### src/rtl/des_key_schedule_pkg.sv
`timescale 1ns/1ps
`default_nettype none
// ============================================================================
// Module  : des_key_schedule_pkg
// Brief   : Shared DES constants: PC-1/PC-2 tables, rotation tables, FSM states
// Revision: 1.0 - initial release
// ============================================================================
package des_key_schedule_pkg;

    localparam int DES_ROUNDS = 16;
    localparam logic [3:0] LAST_ROUND = 4'(DES_ROUNDS - 1);

    typedef enum logic [0:0] {
        ST_IDLE = 1'b0,
        ST_RUN  = 1'b1
    } state_t;

    // Table entries use DES bit numbering (bit 1 = MSB).
    localparam int PC1_TABLE [56] = '{
        57, 49, 41, 33, 25, 17,  9,  1, 58, 50, 42, 34, 26, 18,
        10,  2, 59, 51, 43, 35, 27, 19, 11,  3, 60, 52, 44, 36,
        63, 55, 47, 39, 31, 23, 15,  7, 62, 54, 46, 38, 30, 22,
        14,  6, 61, 53, 45, 37, 29, 21, 13,  5, 28, 20, 12,  4
    };

    localparam int PC2_TABLE [48] = '{
        14, 17, 11, 24,  1,  5,  3, 28, 15,  6, 21, 10,
        23, 19, 12,  4, 26,  8, 16,  7, 27, 20, 13,  2,
        41, 52, 31, 37, 47, 55, 30, 40, 51, 45, 33, 48,
        44, 49, 39, 56, 34, 53, 46, 42, 50, 36, 29, 32
    };

    // Decrypt entry 0 is zero: PC-1 output already equals C16D16.
    localparam logic [1:0] ROT_ENC [DES_ROUNDS] = '{
        2'd1, 2'd1, 2'd2, 2'd2, 2'd2, 2'd2, 2'd2, 2'd2,
        2'd1, 2'd2, 2'd2, 2'd2, 2'd2, 2'd2, 2'd2, 2'd1
    };

    localparam logic [1:0] ROT_DEC [DES_ROUNDS] = '{
        2'd0, 2'd1, 2'd2, 2'd2, 2'd2, 2'd2, 2'd2, 2'd2,
        2'd1, 2'd2, 2'd2, 2'd2, 2'd2, 2'd2, 2'd2, 2'd1
    };

    function automatic logic [28:1] rotl28(input logic [28:1] x, input logic [1:0] amt);
        logic [28:1] r;
        case (amt)
            2'd1:    r = {x[27:1], x[28]};
            2'd2:    r = {x[26:1], x[28:27]};
            default: r = x;
        endcase
        return r;
    endfunction

    function automatic logic [28:1] rotr28(input logic [28:1] x, input logic [1:0] amt);
        logic [28:1] r;
        case (amt)
            2'd1:    r = {x[1], x[28:2]};
            2'd2:    r = {x[2:1], x[28:3]};
            default: r = x;
        endcase
        return r;
    endfunction

endpackage
`default_nettype wire

### src/rtl/des_key_schedule_if.sv
`timescale 1ns/1ps
`default_nettype none
// ============================================================================
// Module  : des_key_schedule_if
// Brief   : Key-load and subkey-stream signals; parity_err only with
//           DES_KEY_PARITY_CHK_EN defined
// Revision: 1.0 - initial release
// ============================================================================
interface des_key_schedule_if;

    logic [64:1] key;
    logic        decrypt;
    logic        start;
    logic        ready;
    logic [48:1] subk;
    logic        subk_valid;
    logic        subk_ready;
    logic [4:1]  round;
    logic        done;
`ifdef DES_KEY_PARITY_CHK_EN
    logic        parity_err;

    modport master (
        output key, decrypt, start, subk_ready,
        input  ready, subk, subk_valid, round, done, parity_err
    );

    modport slave (
        input  key, decrypt, start, subk_ready,
        output ready, subk, subk_valid, round, done, parity_err
    );
`else
    modport master (
        output key, decrypt, start, subk_ready,
        input  ready, subk, subk_valid, round, done
    );

    modport slave (
        input  key, decrypt, start, subk_ready,
        output ready, subk, subk_valid, round, done
    );
`endif

endinterface
`default_nettype wire

### src/rtl/des_pc2.sv
`timescale 1ns/1ps
`default_nettype none
// ============================================================================
// Module  : des_pc2
// Brief   : Combinational DES PC-2 permutation, {C,D} (56b) -> subkey (48b)
// Revision: 1.0 - initial release
// ============================================================================
module des_pc2
    import des_key_schedule_pkg::*;
(
    input  logic [56:1] cd,
    output logic [48:1] subk
);

    for (genvar g = 0; g < 48; g++) begin : g_pc2
        assign subk[48 - g] = cd[57 - PC2_TABLE[g]];
    end

    // DES bits 9,18,22,25,35,38,43,54 are dropped by PC-2.
    logic w_unused_cd;
    assign w_unused_cd = ^{cd[48], cd[39], cd[35], cd[32], cd[22], cd[19], cd[14], cd[3]};

endmodule
`default_nettype wire

### src/rtl/des_key_schedule.sv
`timescale 1ns/1ps
`default_nettype none
// ============================================================================
// Module  : des_key_schedule
// Brief   : DES round-key generator, one subkey per cycle with back-pressure;
//           optional key parity check with DES_KEY_PARITY_CHK_EN
// Revision: 1.0 - initial release
// ============================================================================
module des_key_schedule
    import des_key_schedule_pkg::*;
(
    input  logic              clk,
    input  logic              rst,
    des_key_schedule_if.slave ks
);

    state_t      r_state;
    state_t      w_state_nxt;
    logic        w_ready;
    logic        w_valid;
    logic        w_done;
    logic        w_accept;
    logic        w_xfer;
    logic        w_last;
    logic        w_load;

    logic [28:1] r_c;
    logic [28:1] r_d;
    logic        r_decrypt;
    logic [4:1]  r_round;

    logic [56:1] w_pc1;
    logic        w_dir;
    logic [3:0]  w_idx;
    logic [1:0]  w_amt;
    logic [28:1] w_c_src;
    logic [28:1] w_d_src;
    logic [28:1] w_c_nxt;
    logic [28:1] w_d_nxt;
    logic [48:1] w_subk;

    for (genvar g = 0; g < 56; g++) begin : g_pc1
        assign w_pc1[56 - g] = ks.key[65 - PC1_TABLE[g]];
    end

    assign w_accept = w_ready & ks.start;
    assign w_xfer   = w_valid & ks.subk_ready;
    assign w_last   = (r_round == LAST_ROUND);
    assign w_load   = w_accept | (w_xfer & ~w_last);

    always_ff @(posedge clk or posedge rst) begin
        if (rst) begin
            r_state <= ST_IDLE;
        end else begin
            r_state <= w_state_nxt;
        end
    end

    always_comb begin
        w_state_nxt = r_state;
        w_ready     = 1'b0;
        w_valid     = 1'b0;
        w_done      = 1'b0;
        case (r_state)
            ST_IDLE: begin
                w_ready = 1'b1;
                if (ks.start) begin
                    w_state_nxt = ST_RUN;
                end
            end
            ST_RUN: begin
                w_valid = 1'b1;
                if (ks.subk_ready && w_last) begin
                    w_done      = 1'b1;
                    w_state_nxt = ST_IDLE;
                end
            end
            default: w_state_nxt = ST_IDLE;
        endcase
    end

    // On accept the fresh PC-1 value takes the round-0 rotation; otherwise
    // the registered halves advance by the amount for the next round.
    always_comb begin
        w_dir   = w_accept ? ks.decrypt : r_decrypt;
        w_idx   = w_accept ? 4'd0 : r_round + 4'd1;
        w_amt   = w_dir ? ROT_DEC[w_idx] : ROT_ENC[w_idx];
        w_c_src = w_accept ? w_pc1[56:29] : r_c;
        w_d_src = w_accept ? w_pc1[28:1]  : r_d;
        w_c_nxt = w_dir ? rotr28(w_c_src, w_amt) : rotl28(w_c_src, w_amt);
        w_d_nxt = w_dir ? rotr28(w_d_src, w_amt) : rotl28(w_d_src, w_amt);
    end

    always_ff @(posedge clk or posedge rst) begin
        if (rst) begin
            r_c       <= '0;
            r_d       <= '0;
            r_round   <= '0;
            r_decrypt <= 1'b0;
        end else if (w_load) begin
            r_c     <= w_c_nxt;
            r_d     <= w_d_nxt;
            r_round <= w_idx;
            if (w_accept) begin
                r_decrypt <= ks.decrypt;
            end
        end
    end

    des_pc2 u_pc2 (
        .cd   ({r_c, r_d}),
        .subk (w_subk)
    );

    assign ks.ready      = w_ready;
    assign ks.subk_valid = w_valid;
    assign ks.done       = w_done;
    assign ks.round      = r_round;
    assign ks.subk       = w_subk;

`ifdef DES_KEY_PARITY_CHK_EN
    logic [7:0] w_byte_bad;
    logic       r_parity_err;

    // DES keys use odd parity per byte.
    for (genvar b = 0; b < 8; b++) begin : g_parity
        assign w_byte_bad[b] = ~(^ks.key[8*b+8 -: 8]);
    end

    always_ff @(posedge clk or posedge rst) begin
        if (rst) begin
            r_parity_err <= 1'b0;
        end else if (w_accept) begin
            r_parity_err <= |w_byte_bad;
        end
    end

    assign ks.parity_err = r_parity_err;
`else
    logic w_unused_parity;
    assign w_unused_parity = ^{ks.key[64], ks.key[56], ks.key[48], ks.key[40],
                               ks.key[32], ks.key[24], ks.key[16], ks.key[8]};
`endif

endmodule
`default_nettype wire
### src/flat_wrapper.sv
// flat-port wrapper written by rule: the top's interface ports become plain ports
module des_key_schedule_flat import des_key_schedule_pkg::*;
  (clk, rst, ks_key, ks_decrypt, ks_start, ks_subk_ready, ks_ready, ks_subk, ks_subk_valid, ks_round, ks_done);
  des_key_schedule_if ks_i ();
  input  logic clk;
  input  logic rst;
  input wire logic [$bits(ks_i.key)-1:0] ks_key;
  input wire logic [$bits(ks_i.decrypt)-1:0] ks_decrypt;
  input wire logic [$bits(ks_i.start)-1:0] ks_start;
  input wire logic [$bits(ks_i.subk_ready)-1:0] ks_subk_ready;
  output wire logic [$bits(ks_i.ready)-1:0] ks_ready;
  output wire logic [$bits(ks_i.subk)-1:0] ks_subk;
  output wire logic [$bits(ks_i.subk_valid)-1:0] ks_subk_valid;
  output wire logic [$bits(ks_i.round)-1:0] ks_round;
  output wire logic [$bits(ks_i.done)-1:0] ks_done;
  assign ks_i.key = ks_key;
  assign ks_i.decrypt = ks_decrypt;
  assign ks_i.start = ks_start;
  assign ks_i.subk_ready = ks_subk_ready;
  assign ks_ready = ks_i.ready;
  assign ks_subk = ks_i.subk;
  assign ks_subk_valid = ks_i.subk_valid;
  assign ks_round = ks_i.round;
  assign ks_done = ks_i.done;
  des_key_schedule u_core (.clk(clk), .rst(rst), .ks(ks_i));
endmodule
### config.mk
export PLATFORM = ihp-sg13g2
export DESIGN_NAME = des_key_schedule_flat
export DESIGN_NICKNAME = d
export VERILOG_FILES = /design/src/rtl/des_key_schedule_pkg.sv /design/src/rtl/des_key_schedule_if.sv /design/src/rtl/des_pc2.sv /design/src/rtl/des_key_schedule.sv /design/src/flat_wrapper.sv
export SDC_FILE = /design/constraint.sdc
export NUM_CORES = 1
export LEC_CHECK = 0
export BUFFER_PORTS_ARGS = -buffer_cell sg13g2_buf_4
export CAP_MARGIN = 20
export CORE_MARGIN = 17
export CORE_UTILIZATION = 52
export CTS_BUF_LIST = sg13g2_buf_2
export DETAILED_ROUTE_END_ITERATION = 8
export GPL_TIMING_DRIVEN = 0
export PLACE_DENSITY_LB_ADDON = 0.25
export SYNTH_ARGS = -nofsm -noshare
export SYNTH_HDL_FRONTEND = slang
export SYNTH_SLANG_ARGS = --single-unit
### constraint.sdc
create_clock -name clk -period 1.4 [get_ports clk]
set_input_delay 0.07 -clock clk [delete_from_list [all_inputs] [get_ports clk]]
set_output_delay 0.07 -clock clk [all_outputs]
set_load 0.02 [all_outputs]
After elaboration in Yosys (flattened, before gate mapping)
Memory sizes are Yosys's and may differ from the RTL's.
Cells that the tools add are included.
{"block": "op_classes", "addsub": 1, "mul": 0, "div_mod_pow": 0, "n_lt_le_gt_ge": 1, "eq_ne": 3, "n_shift": 0, "n_mux": 22, "n_bitwise": 7, "n_reduce_logical": 1}
{"cell": "28-bit case mux with 2 select lines", "n": 4}
{"cell": "28-bit two-way mux", "n": 4}
{"cell": "2-bit two-way mux", "n": 5}
{"cell": "1-bit two-way mux", "n": 7}
{"cell": "5-bit greater-or-equal comparator (second input constant)", "n": 1}
{"cell": "4-bit NOT with 5-bit output", "n": 1}
{"cell": "4-bit by 1-bit adder with 4-bit output (second input constant)", "n": 1}
{"cell": "4-bit == test (second input constant)", "n": 1}
{"cell": "4-bit two-way mux", "n": 1}
{"cell": "1-bit AND", "n": 3}
{"cell": "2-bit by 1-bit == test with 1-bit output (second input constant)", "n": 1}
{"cell": "2-bit == test (second input constant)", "n": 1}
{"cell": "1-bit NOT", "n": 2}
{"cell": "1-bit case mux with 2 select lines", "n": 1}
{"cell": "1-bit logical AND", "n": 1}
{"cell": "1-bit bitwise OR", "n": 1}
{"block": "totals", "register_bits": 62, "latchBits": 0, "ram_bits": 0, "mem_bits_ro": 64, "inputBits": 69, "out_inout_bits": 55, "n_memories": 2}
{"memory": "(name not given)", "words": 16, "word_bits": 2, "read_ports": 1, "rd_ports_with_merged_regs": 0, "wr": 0, "line": "des_key_schedule.sv:87", "source": "w_amt = w_dir ? ROT_DEC[w_idx] : ROT_ENC[w_idx];"}
{"memory": "(name not given)", "words": 16, "word_bits": 2, "read_ports": 1, "rd_ports_with_merged_regs": 0, "wr": 0, "line": "des_key_schedule.sv:87"}

Logic depth before layout (Yosys ltp)
{"block": "logic_depth", "word_depth": 11, "mapped_depth": 11}

Cells and area by module
A second synthesis with hierarchy kept.
{"block": "hier_totals", "hier_cells": 674, "area_unflattened_um2": 9153.5}
{"mod": "des_key_schedule", "n_inst": 1, "cells_per_inst": 626, "area_per_inst_um2": 8805.2, "seq_area_each_um2": 3037.3}
{"mod": "des_pc2", "n_inst": 1, "cells_per_inst": 48, "area_per_inst_um2": 348.4, "seq_area_each_um2": 0.0}

Least setup slack after synthesis
Ideal clock, no wire load.
{"block": "synth_path", "kind": "register to register", "start": "reg u_core.r_state", "end": "reg u_core.r_c[5] (netlist bit)", "arrival_time_ns": 1.224, "slack_ns": 0.047, "stages_incl_launch_ff": 12, "path_buffers": 5, "synth_period_minus_slack_ns": 1.353, "cell_sequence": "dfrbpq_1 buf_8 inv_1 a221oi_1 buf_2 a21oi_2 buf_8 buf_16 buf_8 a22oi_1 a21o_1 a22oi_1"}
{"block": "synth_via", "elab_chain_cells": 11, "elab_cells_between_ends": 22, "cone_classes": "2 x eq/ne; 13 x mux; 5 x bitwise; 2 x memory"}
{"element": "start, declared", "line": "des_key_schedule.sv:17", "source": "state_t r_state;"}
{"element": "start signal, assigned", "line": "des_key_schedule.sv:55", "source": "r_state <= w_state_nxt;"}
{"element": "1-bit two-way mux *", "line": "des_key_schedule.sv:64", "source": "case (r_state)"}
{"element": "net ks_ready", "line": "flat_wrapper.sv:11", "source": "output wire logic [$bits(ks_i.ready)-1:0] ks_ready;"}
{"element": "1-bit AND *", "line": "des_key_schedule.sv:46", "source": "assign w_accept = w_ready & ks.start;"}
{"element": "4-bit two-way mux", "line": "des_key_schedule.sv:86", "source": "w_idx = w_accept ? 4'd0 : r_round + 4'd1;"}
{"element": "4-bit NOT with 5-bit output (implied by the code)", "line": "des_key_schedule.sv:87"}
{"element": "memory 16 x 2 bit"}
{"element": "2-bit two-way mux (implied by the code) (2 in series)", "line": "des_key_schedule.sv:87"}
{"element": "2-bit two-way mux", "line": "des_key_schedule.sv:87"}
{"element": "2-bit == test / 2-bit by 1-bit == test with 1-bit output (equally long branches)", "line": "des_key_schedule_pkg.sv:46, des_key_schedule_pkg.sv:56"}
{"element": "28-bit case mux with 2 select lines, on equally long branches", "line": "des_key_schedule_pkg.sv:46, des_key_schedule_pkg.sv:56"}
{"element": "28-bit two-way mux", "line": "des_key_schedule.sv:90", "source": "w_c_nxt = w_dir ? rotr28(w_c_src, w_amt) : rotl28(w_c_src, w_amt);"}
{"element": "end signal, assigned", "line": "des_key_schedule.sv:101", "source": "r_c <= w_c_nxt;"}
{"element": "end, declared", "line": "des_key_schedule.sv:27", "source": "logic [28:1] r_c;"}
The timed path passes the listed nets; every way through them passes the cells marked *. The select of a mux whose other input is x is not followed.
A chain may end at the register's enable or synchronous reset.

Final worst setup path
{"block": "layout_path", "start": "reg u_core.r_state", "end": "reg u_core.r_d[12] (netlist bit)"}
{"block": "layout_via", "elab_chain_cells": 11, "elab_cells_between_ends": 22, "cone_classes": "2 x eq/ne; 13 x mux; 5 x bitwise; 2 x memory"}
{"element": "1-bit two-way mux", "line": "des_key_schedule.sv:64"}
{"element": "1-bit AND", "line": "des_key_schedule.sv:46"}
{"element": "4-bit two-way mux", "line": "des_key_schedule.sv:86"}
{"element": "4-bit NOT with 5-bit output (implied by the code)", "line": "des_key_schedule.sv:87"}
{"element": "memory 16 x 2 bit"}
{"element": "2-bit two-way mux (implied by the code) (2 in series)", "line": "des_key_schedule.sv:87"}
{"element": "2-bit two-way mux", "line": "des_key_schedule.sv:87"}
{"element": "2-bit == test / 2-bit by 1-bit == test with 1-bit output (equally long branches)", "line": "des_key_schedule_pkg.sv:46, des_key_schedule_pkg.sv:56"}
{"element": "28-bit case mux with 2 select lines, on equally long branches", "line": "des_key_schedule_pkg.sv:46, des_key_schedule_pkg.sv:56"}
{"element": "28-bit two-way mux", "line": "des_key_schedule.sv:91", "source": "w_d_nxt = w_dir ? rotr28(w_d_src, w_amt) : rotl28(w_d_src, w_amt);"}
{"element": "end signal, assigned", "line": "des_key_schedule.sv:102", "source": "r_d <= w_d_nxt;"}
{"element": "end, declared", "line": "des_key_schedule.sv:28", "source": "logic [28:1] r_d;"}
Parallel ways exist; a longest one is shown, timed or not. The select of a mux whose other input is x is not followed.

==> metrics <==
Fin. Hold Viols=0; # clock sinks=62; worst clock skew=~0.019 ns; Max stage delay on crit path=0.26 ns; min-delay worst type=input port to flip-flop; violations in the final reports=max-fanout violations, negative setup slack; unrepaired setup endpoints after global routing=true; Slew headroom=0.844; Die Wd=167 um; critical path endpoint category=flip-flop; global route overflow=0; CP Cell Sequence=buf_8 -> nor2b_2 -> buf_8 -> buf_8 -> buf_8 -> buf_2 -> buf_8 -> o21ai_1 -> a21oi_1 -> a21o_1 -> a22oi_1; I/O Buffers=115; Reg area=0.00305 mm^2; Root Buffer=buf_2; share of cells above drive strength 1=0.309; #FFs+latches synth=62; largest family of logic cells by synthesized area=compound AO/OA/AOI/OAI gates; Setup CP Type=flip-flop to flip-flop; routability cong.=0.515; Synth Instances=slightly below 700; slowest stage cell, crit path=o21ai_1; vias per inst=7.83; DRT Wirelength=35,000 um; dpl cells=around 860; XOR/XNOR share of the synthesized area=0.00476; max-fanout violation count=1; final period utilization=1.15; post-synthesis average cell area=13.6 um^2; filler instances=570; f_max=623 MHz; CTS Buf Count=17; Ys Warns=1; CP dominant cell by count=buf_8; multi-input logic area=0.00462 mm^2; # DRC=0; clock buffer depth=2; Crit path max-delay family=compound AO/OA/AOI/OAI gates; Buf/Inv on CP=6; CTS clk-pin slew, worst paths=0.06 ns; DIE AREA=0.0278 mm^2; Total GRT Usage=0.148; largest net degree at the start of global routing=17; first-pass GRT wire length=47,200 um; vias in the first global route=6,821; FP Rows=34; critical path fanouts, max=8; CTS tree=done; setup ws final=-0.205 ns; final setup fails=56; Non-Filler Instances=roughly 960; H-tree levels=4; WL per Instance=between 30 and 40 um; Antenna Nets Post-Route=0; worst vdd ir=32.3 mV; Leakage Power=roughly 370 nW; Worst setup startpoint=u_core.r_state; total power of the final layout=18.2 mW; Seq/Total Area, Yosys=0.332; Worst-Skew Late Latency=0.35 ns; Startpoint Class=flip-flop; vias=7,506; 1st-iter DRT viols=~1,200; maximum capacitance violations=0; hpwl dp=20,500 um; CP required=1.61 ns; max-slew violations=0; Worst Tran Pin Value=about 0.39 ns; hold_sp=ks_start; Die H=167 um; tapcell count=0; Antenna Cells=0; Yosys cell types=30; Initial Util=0.539; fin crit period=1.61 ns; io pins=124; simple-gate share of the synthesized area=0.0758; fin nets=~1,000; worst r2r src=u_core.r_state; CORE AREA=0.0170 mm^2; status=finished with violations; Post-Synthesis Cell Area=0.00915 mm^2; mux share of post-synthesis cell area=0.00992; initial antenna violation count=0; post-synthesis compound-gate area fraction=0.411; total power per unit cell area=1320 mW/mm^2; Synthesized Nets=between 700 and 800; Syn-to-layout area delta=50.6%; CP arrival=1.82 ns; 1st-pass router iterations=5
final timing paths:
check,to,slack [ns],depth (start not counted)
max in group asynchronous,u_core.r_c[11],0.50,6
setup reg to reg,u_core.r_d[12],-0.21,11
min in group asynchronous,u_core.r_d[24],0.27,4
hold / removal,u_core.ks.round[3],0.09,5
setup / recovery,u_core.r_d[12],-0.21,11
hold reg to reg,u_core.r_d[22],0.33,2
repair_timing:
action | in CTS | in global routing
endpoints found under the hold margin | 3 | 0
pin swaps | 78 | 59
cloned | 0 | 0
endpoints found under the setup margin | 56 | 57
hold buffers | 2 | 0
resized for setup | 180 | 44
setup buffers | 65 | 13
where the power goes:
group          total (mW)  internal [mW]  switching, mW
Sequential           3.85           3.55          0.296
Clock               0.722          0.241          0.481
Combinational        13.6           6.97           6.67
metrics by stage:
step                      worst slack (ns)  setup TNS [ns]   util  hold WS [ns]  area [um^2]
after CTS                           -0.120           -4.66  0.782        0.0744        13300
after detailed placement            -0.631          -32.80  0.670         0.261        11400
after floorplan                     0.0346               0      -         0.151         9150
final                               -0.205           -8.04  0.812        0.0935        13800
after global routing                -0.294          -13.57  0.812        0.0854        13800
after global placement              -0.489          -29.22  0.638         0.253        10800
cells in the final DEF, fill, tap and decap left out, drive strengths merged:
master / instances
nor2b: 1
buf: 402
and3: 3
or2: 1
nand2: 62
nand3b: 1
dlygate4sd3: 2
nor4: 1
mux2: 5
dfrbpq: 62
or4: 1
inv: 63
a22oi: 99
a221oi: 56
a21o: 55
o21ai: 57
xor2: 2
nand3: 4
xnor2: 1
nand2b: 1
a21oi: 71
and2: 4
nand4: 2
nor2: 3
Yosys cell counts, drive strengths merged:
master / count / area (um^2)
a21o: 55 / 699
a21oi: 71 / 655
a221oi: 56 / 813
a22oi: 99 / 1070
and2: 4 / 36.3
and3: 3 / 38.1
buf: 121 / 1190
dfrbpq: 62 / 3040
inv: 61 / 332
mux2: 5 / 90.7
nand2: 62 / 450
nand2b: 1 / 14.5
nand3: 4 / 36.3
nand3b: 1 / 12.7
nand4: 2 / 21.8
nor2: 3 / 25.4
nor2b: 1 / 12.7
nor4: 1 / 21.8
o21ai: 57 / 517
or2: 1 / 9.07
or4: 1 / 14.5
xnor2: 1 / 14.5
xor2: 2 / 29.0
cell type report:
class / count / area share
clock inverters: 2 / 0.000790
flip-flops and latches: 62 / 0.221
multi-input cells: 430 / 0.335
repair buffers: 269 / 0.293
inverters: 61 / 0.0241
clock buffers: 17 / 0.0112
plain buffers: 118 / 0.115
routing by layer:
layer,vias to the layer above,global-route usage,wire length [um]
Metal5,-,0,240
Metal2,3382,0.377,14300
Metal1,3078,-,-
Metal4,49,0.0387,7120
Metal3,997,0.204,13300
cells by family after synthesis:
family | count (synthesis)
simple gates | 84
buf+inv | 182
xor+xnor | 3
mux | 5
compound gates | 338
flops | 62
worst min-delay path, delay by kind of cell:
kind | cells | cell delay [ns]
buf+inv | 2 | 0.17
simple gates | 1 | 0.08
compound gates | 2 | 0.08
flip-flops by register name, summed over array words and instances (netlist names):
signal            cells
u_core.r_state        1
u_core.r_c           28
u_core.r_d           28
u_core.ks.round       4
u_core.r_decrypt      1
(Power assumes the default switching activity.)
